### src/rtl/serial_decoder.sv
// Serial-to-parallel frame decoder: frameStart marks bit 0, word registered one cycle after its last bit.
// Optional even-parity trailer bit enabled by defining SERIAL_DECODER_PARITY_EN.
module serial_decoder #(
  parameter int DATA_WIDTH = 8,
  parameter bit LSB_FIRST  = 1'b1
) (
  input  logic                  clock,
  input  logic                  reset,
  input  logic                  serialIn,
  input  logic                  frameStart,
  output logic [DATA_WIDTH-1:0] parallelOut,
  output logic                  dataValid,
  output logic                  frameAbort,
  output logic                  parityError
);
  localparam int CW = $clog2(DATA_WIDTH + 1);

`ifdef SERIAL_DECODER_PARITY_EN
  typedef enum logic [1:0] {IDLE, SHIFT, PARITY} state_e;
`else
  typedef enum logic {IDLE, SHIFT} state_e;
`endif

  state_e                state_q, state_d;
  logic [CW-1:0]         cnt_q, cnt_d;
  logic [DATA_WIDTH-1:0] sh_q, sh_d;
  logic [DATA_WIDTH-1:0] out_q, out_d;
  logic                  vld_q, vld_d;
  logic                  abort_q, abort_d;
  logic [DATA_WIDTH-1:0] word, first;
`ifdef SERIAL_DECODER_PARITY_EN
  logic                  perr_q, perr_d;
`endif

  // After exactly DATA_WIDTH shifts the first bit lands at bit 0 (LSB first) or the MSB.
  function automatic logic [DATA_WIDTH-1:0] shift_in(input logic [DATA_WIDTH-1:0] base,
                                                     input logic b);
    if (LSB_FIRST) return {b, base[DATA_WIDTH-1:1]};
    else           return {base[DATA_WIDTH-2:0], b};
  endfunction

  assign word  = shift_in(sh_q, serialIn);
  assign first = shift_in('0, serialIn);

  always_comb begin
    state_d = state_q;
    cnt_d   = cnt_q;
    sh_d    = sh_q;
    out_d   = out_q;
    vld_d   = 1'b0;
    abort_d = 1'b0;
`ifdef SERIAL_DECODER_PARITY_EN
    perr_d  = 1'b0;
`endif
    if (frameStart) begin
      // A start always begins a new frame; mid-frame it discards the partial one.
      abort_d = (state_q != IDLE);
      state_d = SHIFT;
      sh_d    = first;
      cnt_d   = CW'(1);
    end else begin
      case (state_q)
        IDLE: ;
        SHIFT: begin
          sh_d  = word;
          cnt_d = cnt_q + CW'(1);
          if (cnt_q == CW'(DATA_WIDTH - 1)) begin
`ifdef SERIAL_DECODER_PARITY_EN
            state_d = PARITY;
`else
            state_d = IDLE;
            out_d   = word;
            vld_d   = 1'b1;
`endif
          end
        end
`ifdef SERIAL_DECODER_PARITY_EN
        PARITY: begin
          state_d = IDLE;
          out_d   = sh_q;
          vld_d   = 1'b1;
          perr_d  = (^sh_q) ^ serialIn;
        end
`endif
        default: state_d = IDLE;
      endcase
    end
  end

  always_ff @(posedge clock) begin
    if (reset) begin
      state_q <= IDLE;
      cnt_q   <= '0;
      sh_q    <= '0;
      out_q   <= '0;
      vld_q   <= 1'b0;
      abort_q <= 1'b0;
`ifdef SERIAL_DECODER_PARITY_EN
      perr_q  <= 1'b0;
`endif
    end else begin
      state_q <= state_d;
      cnt_q   <= cnt_d;
      sh_q    <= sh_d;
      out_q   <= out_d;
      vld_q   <= vld_d;
      abort_q <= abort_d;
`ifdef SERIAL_DECODER_PARITY_EN
      perr_q  <= perr_d;
`endif
    end
  end

  assign parallelOut = out_q;
  assign dataValid   = vld_q;
  assign frameAbort  = abort_q;
`ifdef SERIAL_DECODER_PARITY_EN
  assign parityError = perr_q;
`else
  assign parityError = 1'b0;
`endif
endmodule
### config.mk
export PLATFORM = asap7
export DESIGN_NAME = serial_decoder
export DESIGN_NICKNAME = d
export VERILOG_FILES = /design/src/rtl/serial_decoder.sv
export SDC_FILE = /design/constraint.sdc
export NUM_CORES = 1
export LEC_CHECK = 0
export ABC_AREA = 1
export BUFFER_PORTS_ARGS = -buffer_cell BUFx2_ASAP7_75t_R
export CORE_UTILIZATION = 56
export CORNER = TC
export CTS_CLUSTER_DIAMETER = 8
export DETAILED_ROUTE_END_ITERATION = 7
export HOLD_SLACK_MARGIN = 15.0
export PLACE_DENSITY = 0.79
export SYNTH_ARGS = -nofsm -noshare
export SYNTH_HDL_FRONTEND = slang
export SYNTH_SLANG_ARGS = --single-unit
### constraint.sdc
# times in ps, capacitances in fF
create_clock -name clock -period 243 [get_ports clock]
set_clock_uncertainty 5 [all_clocks]
set_input_delay 24.3 -clock clock [delete_from_list [all_inputs] [get_ports clock]]
set_output_delay 24.3 -clock clock [all_outputs]
set_load 2 [all_outputs]
Word-level counts from Yosys, hierarchy flattened
Cells that the tools add are included.
{"block": "totals", "out_inout_bits": 11, "mem_count": 0, "ram_bits": 0, "input_bits": 4, "romBits": 0, "ff_bits": 23, "latch_bits": 0}
{"block": "op_classes", "mul": 0, "bitwise_logic": 2, "n_div": 0, "n_eq_ne": 1, "mux": 8, "magnitude_cmp": 0, "n_shift": 0, "add_sub_neg": 1, "n_reduce_logical": 5}
{"operator": "8-bit 2-to-1 mux", "n": 2}
{"operator": "1-bit 2-to-1 mux", "n": 6}
{"operator": "4-bit by 1-bit adder with 4-bit output (second input constant)", "n": 1}
{"operator": "4-bit by 3-bit == test with 1-bit output (second input constant)", "n": 1}
{"operator": "2-bit OR reduction", "n": 2}
{"operator": "3-bit AND reduction", "n": 1}
{"operator": "3-bit OR reduction", "n": 1}
{"operator": "1-bit NOT", "n": 2}
{"operator": "2-bit nonzero test", "n": 1}

Logic depth before layout (Yosys ltp)
Gate-level depths: netlist of run 1.
{"block": "logic_depth", "word_depth": 4, "ltp_mapped": 6, "depth_no_buf": 5}

Least setup slack after synthesis of run 1
No wires, ideal clock.
{"block": "synth_path", "path_type": "flip-flop to flip-flop", "start": "reg cnt_q[0]", "end": "reg out_q[0], in the netlist parallelOut[0]", "setup_time_ps": 20.4, "stages_incl_launch_ff": 6, "path_slack_ps": 43.1, "t_required_ps": 217.6, "period_less_slack_ps": 199.9, "t_arrival_ps": 174.5, "cell_sequence": "DFFHQNx1 NOR3x2 NAND3x2 BUFx12f OAI21x1 NOR2x2"}
{"block": "synth_between", "elab_chain_len": 2}
{"item": "from (decl)", "line_no": "25", "text": "logic [CW-1:0] cnt_q, cnt_d;"}
{"item": "from (signal assigned)", "line_no": "103", "text": "cnt_q <= cnt_d;"}
{"item": "4-bit by 3-bit == test with 1-bit output", "line_no": "67", "text": "if (cnt_q == CW'(DATA_WIDTH - 1)) begin"}
{"item": "3-bit AND reduction (no line)"}
{"item": "to (signal assigned)", "line_no": "105", "text": "out_q <= out_d;"}
{"item": "to (decl)", "line_no": "27", "text": "logic [DATA_WIDTH-1:0] out_q, out_d;"}
No other way between the ends.
A chain may end at the register's enable or synchronous reset.

Worst setup path in the final report of run 1
{"block": "layout_path", "start": "reg cnt_q[0]", "end": "reg out_q[4], in the netlist parallelOut[4]"}
Same word-level chain as after synthesis.

==> results.md, run 1 <==
Global routing:
- The global-route wire length before repair is 343 um.
- The number of global-route vias before repair came to 860.
- The total global routing overflow is 0.
- The largest net degree at the start of global routing is 18.
- The global-route usage over all layers is 0.0540.

STA:
- The max-slew violation count is 0.
- Dividing the final minimum period by the clock period gives 0.875.
- For the pin with the worst max-slew slack, the measured transition is 127 ps.
- Derived from the worst setup path, the maximum achievable clock frequency is 4700 MHz.
- The headroom to the max-slew limit is 0.602.
- The worst hold margin is 17.2 ps.
- Setup total negative slack on the finished layout was measured at 0 ps.
- Setup repair after global routing left no endpoint under its margin.
- Setup violations remaining at the end of the flow were counted as 0.
- The final period demand of the worst path is 213 ps.
- The count of final hold-check violations is 0.

Critical path:
- The sort of element at the start of the critical path is a register.
- The setup slack on the worst flop-to-flop path is 30 ps.
- The count of cells along the worst register-to-register path is 4.
- The critical path is of the register to register type.
- The arrival time of the worst setup path is roughly 240 ps.
- The maximum fanout encountered on the critical timing path is 17.
- For the worst setup path, the data required time is between 200 and 300 ps.
- STA classifies the critical path endpoint as a register.
- The worst register-to-register path begins at cnt_q[0].
- The worst register-to-register path ends at parallelOut[4].

Route:
- The total iterations of the first detailed-routing run is 2.
- Dividing the detail-routed wire length by the instance count gives 1.15 um.
- The total DRC errors in the routed layout is 0.
- The number of vias after detailed routing is 837.
- The total detailed-routing wirelength is 187 um.
- The count of routing violations after the opening detailed-route iteration is 12.
- The number of vias per cell after detailed routing is 5.13.
- The count of nets left with antenna violations once routing finished came out at 0.

Clocking:
- TritonCTS built the clock tree.
- The H-tree depth reported by CTS is 1.
- The library cell used as clock root buffer is BUFx2_ASAP7_75t_R.
- After clock tree synthesis, the setup repair step added 0 buffers.
- The number of clock sinks seen by CTS is 22.
- The register clock-pin slew on the reported worst setup and hold paths is 35 ps.
- In this run, CTS created clock tree buffers numbering 3.
- No sink is reached through more buffers than the 2 on the longest clock path.
- The later pin in the worst-skew pair is clocked with a latency of roughly 47 ps.

Die:
- The die covers 50.8 sq um.
- The effective utilization at floorplan is 0.597.
- The vertical die dimension is 7.13 um.
- Pin placement for this block handled 15 I/O pins.
- The standard-cell row count is 18.
- The overall die width is ~7.1 um.
- The core region is ~25 sq um.

Yosys:
- The area share of the leading cell type in the synthesized netlist is 0.436.
- The number of flip-flops and latches in the synthesized netlist is 22.
- The fraction of the mapped netlist area in simple logic gates is 0.240.
- The cell count after synthesis is 107.
- The share of the synthesized area in compound gates (AO/OA/AOI/OAI) is 0.195.
- Yosys attributes the largest share of cell area to DFFHQNx1_ASAP7_75t_R (44%), OA21x2_ASAP7_75t_R (9.0%), NOR2x2_ASAP7_75t_R (7.9%).
- Synthesis instantiated 22 different standard cells from the library.
- Of the synthesized area, sequential elements account for 0.436.
- By area, the combinational part of the netlist is dominated by simple AND/OR/NAND/NOR gates.
- For this run, the number of Yosys warnings is 1.
- Summing every instance area after synthesis gives around 15 sq um.
- The adder-cell share of the synthesized area is 0.
- Of the total synthesized cell area, the portion taken by XOR and XNOR cells is 0.0109.
- The number of nets handed over by synthesis was 111.
- The top cell type by total area after synthesis is DFFHQNx1_ASAP7_75t_R.
- The mean cell area of the mapped netlist is roughly 0.14 sq um.

Placement:
- At the end of routability-driven placement, the weighted congestion stood at 0.478.
- Detailed placement finished with a half-perimeter wire length of 143 um.
- During placement, the flow inserted port buffers numbering 13.
- The placed cell count is 152.

Cells and area:
- The layout cell share with drive strength beyond 1 is 0.472.
- The area growth from synthesis to final layout is 15.2%.
- The final cell count without fillers is 163.
- The library cells used most frequently in the layout, excluding fill and tap cells, are BUFx2_ASAP7_75t_R (24), DFFHQNx1_ASAP7_75t_R (22), INVx1_ASAP7_75t_R (21), OA21x2_ASAP7_75t_R (13), OAI21x1_ASAP7_75t_R (9).
- The most frequent standard cell in the layout excluding fill and tap cells is BUFx2_ASAP7_75t_R.
- The number of nets in the layout is about 130.
- The repair_antennas step left the layout with diodes totalling 0.

Flow run:
- The count of max-cap constraint violations is 0.

Min path:
- The min-delay analysis places its worst path in the category input pin to register.
- The sink of the worst hold path is state_q.
- Along the worst hold path, the cell count comes to 4.
- In this run the most critical hold path is launched from reset.

Pwr:
- The ratio of total power to cell area is roughly 10,000 nW/um^2.
- The peak ir drop on the vdd network is 0.00472 V.
- Summed over all cells, the static leakage comes to 14.8 nW.

Outcome:
- The flow ran to the end, and the final reports show no timing, DRC or antenna violations.
==> worst max-delay path: stages (launching register included) <==
cell,delay [ps]
DFFHQNx1_ASAP7_75t_R,74
NOR3x2_ASAP7_75t_R,32
NAND3x2_ASAP7_75t_R,47
OAI21x1_ASAP7_75t_R,25
NOR2x2_ASAP7_75t_R,13
==> cells in the mapped netlist <==
| cell | number |
|---|---|
| DFFHQNx1_ASAP7_75t_R | 22 |
| INVx1_ASAP7_75t_R | 21 |
| OA21x2_ASAP7_75t_R | 13 |
| OAI21x1_ASAP7_75t_R | 9 |
| NOR2x2_ASAP7_75t_R | 8 |
| AND2x2_ASAP7_75t_R | 7 |
| AND3x1_ASAP7_75t_R | 5 |
| AND2x4_ASAP7_75t_R | 2 |
| AO21x1_ASAP7_75t_R | 2 |
| BUFx2_ASAP7_75t_R | 2 |
| BUFx4f_ASAP7_75t_R | 2 |
| INVx3_ASAP7_75t_R | 2 |
| NAND2x1_ASAP7_75t_R | 2 |
| NOR2x1_ASAP7_75t_R | 2 |
| AOI21x1_ASAP7_75t_R | 1 |
| AOI221x1_ASAP7_75t_R | 1 |
| BUFx12f_ASAP7_75t_R | 1 |
| NAND3x2_ASAP7_75t_R | 1 |
| NOR3x2_ASAP7_75t_R | 1 |
| OR3x1_ASAP7_75t_R | 1 |
| TIELOx1_ASAP7_75t_R | 1 |
| XOR2x2_ASAP7_75t_R | 1 |
==> cells by family (layout without fill, tap and decap cells) <==
kind of cell / Yosys count / in the layout
AOI/OAI and AO/OA: 26 / 26
DFF: 22 / 22
and+or+nand+nor: 29 / 29
other: 1 / 1
buffers and inverters: 28 / 48
xor gates and xnor gates: 1 / 1
==> report_power, final <==
group,internal [mW],total (mW),switching (mW)
registers,0.109,0.111,0.00179
logic,0.00984,0.0221,0.0122
clock network,0.0130,0.0430,0.0300
==> state kept, by name, indices dropped and copies added (netlist names) <==
register	cells
state_q	1
frameAbort	1
cnt_q	4
dataValid	1
parallelOut	8
sh_q	7
==> how the worst max path moves through the flow <==
stage	slack [ps]	end	depth (start not counted)	startpoint
3_5_place_dp	32	parallelOut[6]	4	cnt_q[0]
4_1_cts	30	parallelOut[4]	4	cnt_q[0]
6_report	30	parallelOut[4]	4	cnt_q[0]
2_1_floorplan	43	parallelOut[0]	5	cnt_q[0]
5_1_grt	19	parallelOut[4]	4	cnt_q[0]
3_3_place_gp	36	parallelOut[4]	4	cnt_q[0]
==> what timing repair did <==
item | CTS | global route
hold buffers | 7 | 1
gates resized for setup | 0 | 0
hold endpoints to repair | 6 | 1
endpoints found under the setup margin | 0 | 0
==> stage by stage <==
step | util | setup WS (ps) | cell area [sq um] | power [mW]
after CTS | 0.685 | 29.7 | 16.9 | 0.176
after global routing | 0.688 | 18.6 | 17.0 | 0.181
after floorplan | - | 43.1 | 14.7 | 0.134
after detailed placement | 0.655 | 32.1 | 16.2 | 0.136
final | 0.688 | 30.4 | 17.0 | 0.176
after global placement | 0.655 | 36.3 | 16.2 | 0.136
==> per-layer routing <==
metal	vias to the layer above	share of wire	wire length, um	track usage
M7	-	0	0	0
M6	0	0	0	0
M5	0	0.043	8	0.0316
M4	9	0.070	13	0.0200
M3	20	0.50	93	0.108
M2	443	0.39	72	0.105
M1	365	-	-	-
==> area by class of cell <==
| cell class | count | area, sq um |
|---|---|---|
| Multi-Input combinational cell | 56 | 6.56 |
| Tie cell | 1 | 0.0437 |
| Fill cell | 137 | 7.70 |
| Timing Repair Buffer | 22 | 1.62 |
| Clock buffer | 3 | 0.219 |
| Tap cell | 36 | 1.05 |
| Inverter | 23 | 1.06 |
| Sequential cell | 22 | 6.42 |
Note: power is estimated with default switching activity, not from simulation.
==> run 2: changes to the inputs <==
Settings changed: CELL_PAD_IN_SITES_DETAIL_PLACEMENT set to 1, CELL_PAD_IN_SITES_GLOBAL_PLACEMENT set to 1, CORE_ASPECT_RATIO set to 0.75, CORE_UTILIZATION 56 to 45, PLACE_DENSITY 0.79 to not set, PLACE_DENSITY_LB_ADDON set to 0.1.
==> results.md, run 2 (same netlist as run 1, synthesis figures left out) <==
Outcome:
- Status: finished, final reports clean (unchanged).

STA:
- The final period demand of the worst path came to 215 ps (was 213 ps).
- The highest achievable clock rate is 4660 MHz (was 4700 MHz).
- The final setup TNS came to 0 ps (unchanged).
- The max-slew violation count is 0 (unchanged).
- The count of final hold-check violations is 0 (unchanged).
- The actual transition at the worst max-transition pin came to 87.2 ps (was 127 ps).
- The share of the clock period used by the worst path after layout came to 0.883 (was 0.875).
- RSZ-0062 raised after global routing: false (unchanged).
- The headroom to the max-slew limit is 0.728 (was 0.602).
- The number of setup violations in the final report came to 0 (unchanged).
- The worst hold margin is 17.9 ps (was 17.2 ps).

Pwr:
- The leakage component of the power is 14.9 nW (was 14.8 nW).
- The total power draw is 0.177 mW (was 0.176 mW).
- The peak ir drop on the vdd network is 0.00279 V (was 0.00472 V).
- The ratio of total power to cell area is 10,400 nW/um^2 (about the same).

Global routing:
- The global-route wire length before repair is 385 um (was 343 um).
- The global-route usage over all layers is 0.0497 (was 0.0540).
- The number of global-route vias before repair is 930 (was 860).
- The total global routing overflow came to 0 (unchanged).
- The largest net degree at the start of global routing is 18 (unchanged).

Critical path:
- The category of the critical setup timing path was register to register (unchanged).
- The required time reported for the critical path endpoint is 284 ps (was 272 ps).
- The maximum fanout encountered on the critical timing path is 17 (unchanged).
- The count of cells along the worst register-to-register path is 4 (unchanged).
- The critical register-to-register path endpoint is parallelOut[6] (was parallelOut[4]).
- The kind of end point of the critical path was a register (unchanged).
- The setup slack on the worst flop-to-flop path is 28 ps (was 30 ps).
- The reg-to-reg startpoint is cnt_q[0] (unchanged).
- The sort of element at the start of the critical path is a register (unchanged).
- The arrival time of the worst setup path is 256 ps (was 242 ps).

Die:
- The floorplan die area came to 59.8 sq um (was 50.8 sq um).
- The I/O pin count is 15 (unchanged).
- The overall die width is 8.61 um (was 7.13 um).
- The vertical die dimension is 6.95 um (was 7.13 um).
- The placeable core region is 31.8 sq um (was 24.7 sq um).
- The effective utilization at floorplan is 0.464 (was 0.597).
- The standard-cell row count is 18 (unchanged).

Route:
- The number of vias after detailed routing is 872 (was 837).
- The total detailed-routing wirelength was 210 um (was 187 um).
- The post-route antenna net violation count is 0 (unchanged).
- The wire length on M2 is 94 um (was 72 um).
- The length of routed M3 wiring is 98 um (was 93 um).
- The total DRC errors in the routed layout is 0 (unchanged).
- The wire length per cell is 1.28 um (was 1.15 um).
- The count of routing violations after the opening detailed-route iteration is 7 (was 12).
- The total iterations of the first detailed-routing run was 2 (unchanged).
- The routed length on M4 is 11 um (was 13 um).
- The number of vias per cell after detailed routing came to 5.32 (was 5.13).

Clocking:
- The clock tree from TritonCTS is built (unchanged).
- The register clock-pin slew on the reported worst setup and hold paths is 35 ps (about the same).
- The H-tree depth reported by CTS is 1 (unchanged).
- The clock insertion delay at the later pin of the skew report came to 47 ps (about the same).
- The library cell used as clock root buffer is BUFx2_ASAP7_75t_R (unchanged).
- The count of cells resized by post-cts repair came to 0 (unchanged).
- The number of clock sinks seen by CTS came to 22 (unchanged).
- The number of buffers added by the clock tree synthesis step was 3 (unchanged).
- The number of buffers on the longest clock path is 2 (unchanged).

Min path:
- The sink of the worst hold path is cnt_q[0] (was state_q).
- The hold path depth is 3 (was 4).
- The startpoint of the tightest hold check path is frameStart (was reset).
- The classification of the worst-slack hold path is input pin to register (unchanged).

Cells and area:
- Commonest cells after routing, fill and taps aside: BUFx2_ASAP7_75t_R (23), DFFHQNx1_ASAP7_75t_R (22), INVx1_ASAP7_75t_R (21), OA21x2_ASAP7_75t_R (13), OAI21x1_ASAP7_75t_R (9) (was BUFx2_ASAP7_75t_R (24), DFFHQNx1_ASAP7_75t_R (22), INVx1_ASAP7_75t_R (21), OA21x2_ASAP7_75t_R (13), OAI21x1_ASAP7_75t_R (9)).
- The antenna diode instance count was 0 (unchanged).
- The number of flip-flops in the largest register came to 8 (unchanged).
- The area growth from synthesis to final layout is 15.9% (was 15.2%).
- The most frequent standard cell in the layout excluding fill and tap cells is BUFx2_ASAP7_75t_R (unchanged).
- The layout cell share with drive strength beyond 1 is 0.477 (was 0.472).
- The number of nets in the layout is 134 (was 133).

Flow run:
- The count of max-cap constraint violations was 0 (unchanged).

Placement:
- The placed wire-length estimate after detailed placement is 153 um (was 143 um).
- The routability congestion estimate from global placement is 0.472 (was 0.478).
- The number of buffer cells added on primary ports is 13 (unchanged).
run 2: metal layers:
metal / share of wire / global-route usage
M3: 0.47 / 0.0981
M7: 0 / 0
M4: 0.052 / 0.0250
M2: 0.45 / 0.107
M6: 0 / 0
M5: 0.024 / 0.0131
run 2: layout make-up:
class,instances,area [sq um]
Fill cell,227,14.7
Multi-Input combinational cell,56,6.56
Inverter,23,1.06
Tap cell,36,1.05
Timing Repair Buffer,23,1.72
Tie cell,1,0.0437
Clock buffer,3,0.219
Sequential cell,22,6.42
run 2: worst max path at each step:
| stage | start | to | cells after the start |
|---|---|---|---|
| 2_1_floorplan | cnt_q[0] | parallelOut[0] | 5 |
| 3_3_place_gp | cnt_q[0] | parallelOut[5] | 4 |
| 3_5_place_dp | cnt_q[0] | parallelOut[6] | 4 |
| 4_1_cts | cnt_q[0] | parallelOut[6] | 4 |
| 5_1_grt | cnt_q[0] | parallelOut[0] | 4 |
| 6_report | cnt_q[0] | parallelOut[6] | 4 |
run 2: power breakdown:
part           internal, mW  switching [mW]
combinational        0.0103          0.0126
clock                0.0130          0.0305
sequential            0.109         0.00173
run 2: repair_timing:
action | in CTS | in global routing
hold buffers | 6 | 1
endpoints found under the hold margin | 6 | 1
setup buffers | 0 | 0
run 2: worst max-delay path, stage by stage, from the launching register on:
cell and delay, ps:
DFFHQNx1_ASAP7_75t_R 74, NOR3x2_ASAP7_75t_R 32, NAND3x2_ASAP7_75t_R 47, AND2x2_ASAP7_75t_R 38, NOR2x2_ASAP7_75t_R 11
run 2: per-stage QoR:
| step | utilization | instances | instance area [sq um] | worst slack [ps] |
|---|---|---|---|---|
| 6_report | 0.538 | 164 | 17.1 | 28.4 |
| 5_1_grt | 0.538 | 164 | 17.1 | 22.1 |
| 4_1_cts | 0.535 | 163 | 17.0 | 30.6 |
| 3_5_place_dp | 0.515 | 154 | 16.3 | 32.5 |
| 3_3_place_gp | 0.515 | 154 | 16.3 | 35.8 |
| 2_1_floorplan | - | 107 | 14.7 | 43.1 |
==> run 3: changes to the inputs <==
Clock period 243 ps to 200 ps, I/O delays scaled along.
==> results.md, run 3 (same netlist as run 1, synthesis figures left out) <==
Cells and area:
- The area growth from synthesis to final layout came to 22.0% (was 15.9%).
- The final instance area is 18.0 sq um (was 17.1 sq um).
- Commonest cells after routing, fill and taps aside: BUFx2_ASAP7_75t_R (25), DFFHQNx1_ASAP7_75t_R (22), INVx1_ASAP7_75t_R (20), OA21x2_ASAP7_75t_R (13), OAI21x1_ASAP7_75t_R (9) (was BUFx2_ASAP7_75t_R (23), DFFHQNx1_ASAP7_75t_R (22), INVx1_ASAP7_75t_R (21), OA21x2_ASAP7_75t_R (13), OAI21x1_ASAP7_75t_R (9)).
- The number of flip-flops in the largest register is 8 (unchanged).
- The number of nets in the layout is 141 (was 134).
- The layout cell share with drive strength beyond 1 is 0.515 (was 0.477).
- The share of the core filled with cells in the final layout came to 0.566 (was 0.538).
- The most frequent standard cell in the layout excluding fill and tap cells is BUFx2_ASAP7_75t_R (unchanged).
- The antenna diode instance count is 0 (unchanged).
- The final cell count without fillers came to 172 (was 164).

Die:
- The standard-cell row count is 18 (unchanged).
- The overall die width came to 8.61 um (unchanged).
- The floorplan die area is 59.8 sq um (unchanged).
- The effective utilization at floorplan came to 0.464 (unchanged).
- The vertical die dimension is 6.95 um (unchanged).
- The I/O pin count is 15 (unchanged).
- The placeable core region is 31.8 sq um (unchanged).

STA:
- The number of setup violations in the final report is 0 (unchanged).
- The actual transition at the worst max-transition pin is 71.0 ps (was 87.2 ps).
- The max-slew violation count was 0 (unchanged).
- The minimum setup slack in the final design is 3.82 ps (was 28.4 ps).
- The final period demand of the worst path is 196 ps (was 215 ps).
- The worst hold margin is 18.0 ps (was 17.9 ps).
- The headroom to the max-slew limit is 0.778 (was 0.728).
- The count of final hold-check violations is 0 (unchanged).
- The highest achievable clock rate is 5100 MHz (was 4660 MHz).
- The share of the clock period used by the worst path after layout is 0.981 (was 0.883).
- The final setup TNS is 0 ps (unchanged).

Clocking:
- The number of buffers added by the clock tree synthesis step is 3 (unchanged).
- The number of clock sinks seen by CTS is 22 (unchanged).
- The clock tree from TritonCTS is built (unchanged).
- The H-tree depth reported by CTS was 1 (unchanged).
- The number of buffers on the longest clock path is 2 (unchanged).
- The clock insertion delay at the later pin of the skew report is 48 ps (was 47 ps).
- The register clock-pin slew on the reported worst setup and hold paths was 38 ps (was 35 ps).
- The library cell used as clock root buffer is BUFx2_ASAP7_75t_R (unchanged).

Placement:
- The placement-stage worst setup slack is -3.96 ps (was 32.5 ps).
- The number of buffer cells added on primary ports is 13 (unchanged).
- The placed wire-length estimate after detailed placement is 163 um (was 153 um).
- The routability congestion estimate from global placement was 0.472 (unchanged).
- The placement-stage cell area is 16.6 sq um (was 16.3 sq um).
- The placed cell count was 156 (was 154).

Route:
- The post-route antenna net violation count is 0 (unchanged).
- The wire length on M2 came to 100 um (was 94 um).
- The total DRC errors in the routed layout is 0 (unchanged).
- The total iterations of the first detailed-routing run is 2 (unchanged).
- The count of routing violations after the opening detailed-route iteration is 3 (was 7).
- The number of vias per cell after detailed routing is 5.20 (was 5.32).
- The number of vias after detailed routing is 895 (was 872).
- The length of routed M3 wiring is 102 um (was 98 um).
- The wire length per cell is 1.32 um (was 1.28 um).
- The routed length on M4 is 14 um (was 11 um).
- The total detailed-routing wirelength was 227 um (was 210 um).

Pwr:
- The ratio of total power to cell area is 12,800 nW/um^2 (was 10,400 nW/um^2).
- The internal power is 0.172 mW (was 0.132 mW).
- The clock network power share is 0.282 (was 0.245).
- The switching component of the power was 0.0585 mW (was 0.0448 mW).
- The leakage component of the power is 16.6 nW (was 14.9 nW).
- The net switching share of the total power came to 0.254 (was 0.253).
- The peak ir drop on the vdd network is 0.00292 V (was 0.00279 V).
- The proportion of power drawn by flip-flops and latches is 0.584 (was 0.626).
- The total power draw is 0.230 mW (was 0.177 mW).
- The combinational share of power came to 0.134 (was 0.129).

Critical path:
- The sort of element at the start of the critical path is a register (unchanged).
- The arrival time of the worst setup path is 232 ps (was 256 ps).
- The library cell contributing the largest single delay on the critical path is DFFHQNx1_ASAP7_75t_R (unchanged).
- The kind of end point of the critical path is a register (unchanged).
- The critical path's largest stage delay came to 71 ps (was 74 ps).
- Worst path cell trace: BUFx3 -> INVx2 -> AND3x1 -> INVx1 -> NAND2x1 -> AND3x1 (was NOR3x2 -> NAND3x2 -> AND2x2 -> NOR2x2).
- The required time reported for the critical path endpoint came to 236 ps (was 284 ps).
- The category of the critical setup timing path is register to register (unchanged).
- The maximum fanout encountered on the critical timing path is 2 (was 17).
- Among the stages of the critical path, the cell type that occurs most often is AND3x1_ASAP7_75t_R.

Global routing:
- The number of global-route vias before repair is 885 (was 930).
- The global-route usage over all layers was 0.0541 (was 0.0497).
- The global-route wire length before repair is 398 um (was 385 um).
- The total global routing overflow is 0 (unchanged).
- The largest net degree at the start of global routing is 13 (was 18).

Flow run:
- The count of max-cap constraint violations is 0 (unchanged).

Outcome:
- Status: finished, final reports clean (unchanged).

Min path:
- The classification of the worst-slack hold path is input pin to register (unchanged).
## run 3: layer usage
metal | global-route usage | vias up | share of wire
M7 | 0 | - | 0
M3 | 0.0954 | 24 | 0.45
M4 | 0.0277 | 11 | 0.062
M1 | - | 382 | -
M5 | 0.0292 | 0 | 0.044
M2 | 0.116 | 478 | 0.44
M6 | 0 | 0 | 0
## run 3: final timing paths
check | startpoint | to | cells past startpoint | slack (ps)
max | cnt_q[0] | cnt_q[2] | 6 | 4
min | serialIn | parallelOut[7] | 5 | 18
max reg2reg | cnt_q[0] | cnt_q[2] | 6 | 4
min reg2reg | sh_q[1] | parallelOut[0] | 3 | 62
## run 3: layout make-up
cell class                      instances  area (sq um)
Fill cell                             236          13.8
Tap cell                               36          1.05
Timing Repair Buffer                   30          2.48
Inverter                               23          1.08
Sequential cell                        22          6.42
Multi-Input combinational cell         56          6.56
Tie cell                                1        0.0437
Clock buffer                            4         0.335
## run 3: power groups by stage
| stage | sequential [mW] | combinational, mW | clock, mW |
|---|---|---|---|
| after CTS | 0.135 | 0.0301 | 0.0663 |
| after floorplan | 0.140 | 0.0224 | 0 |
| after detailed placement | 0.140 | 0.0272 | 0 |
| after global placement | 0.140 | 0.0271 | 0 |
| final | 0.135 | 0.0309 | 0.0648 |
| after global routing | 0.135 | 0.0325 | 0.0702 |
## run 3: worst max-delay path, delay by kind of cell, from the launching register on
family / cells / cell delay (ps)
buf+inv: 3 / 49
flops: 1 / 71
simple gates: 3 / 62
## run 3: repair_timing
action / in CTS / in global routing
endpoints found under the setup margin: 8 / 6
hold endpoints to repair: 6 / 0
hold buffers: 9 / 0
gates resized for setup: 0 / 1
pin swaps: 1 / 2
setup buffers: 2 / 1
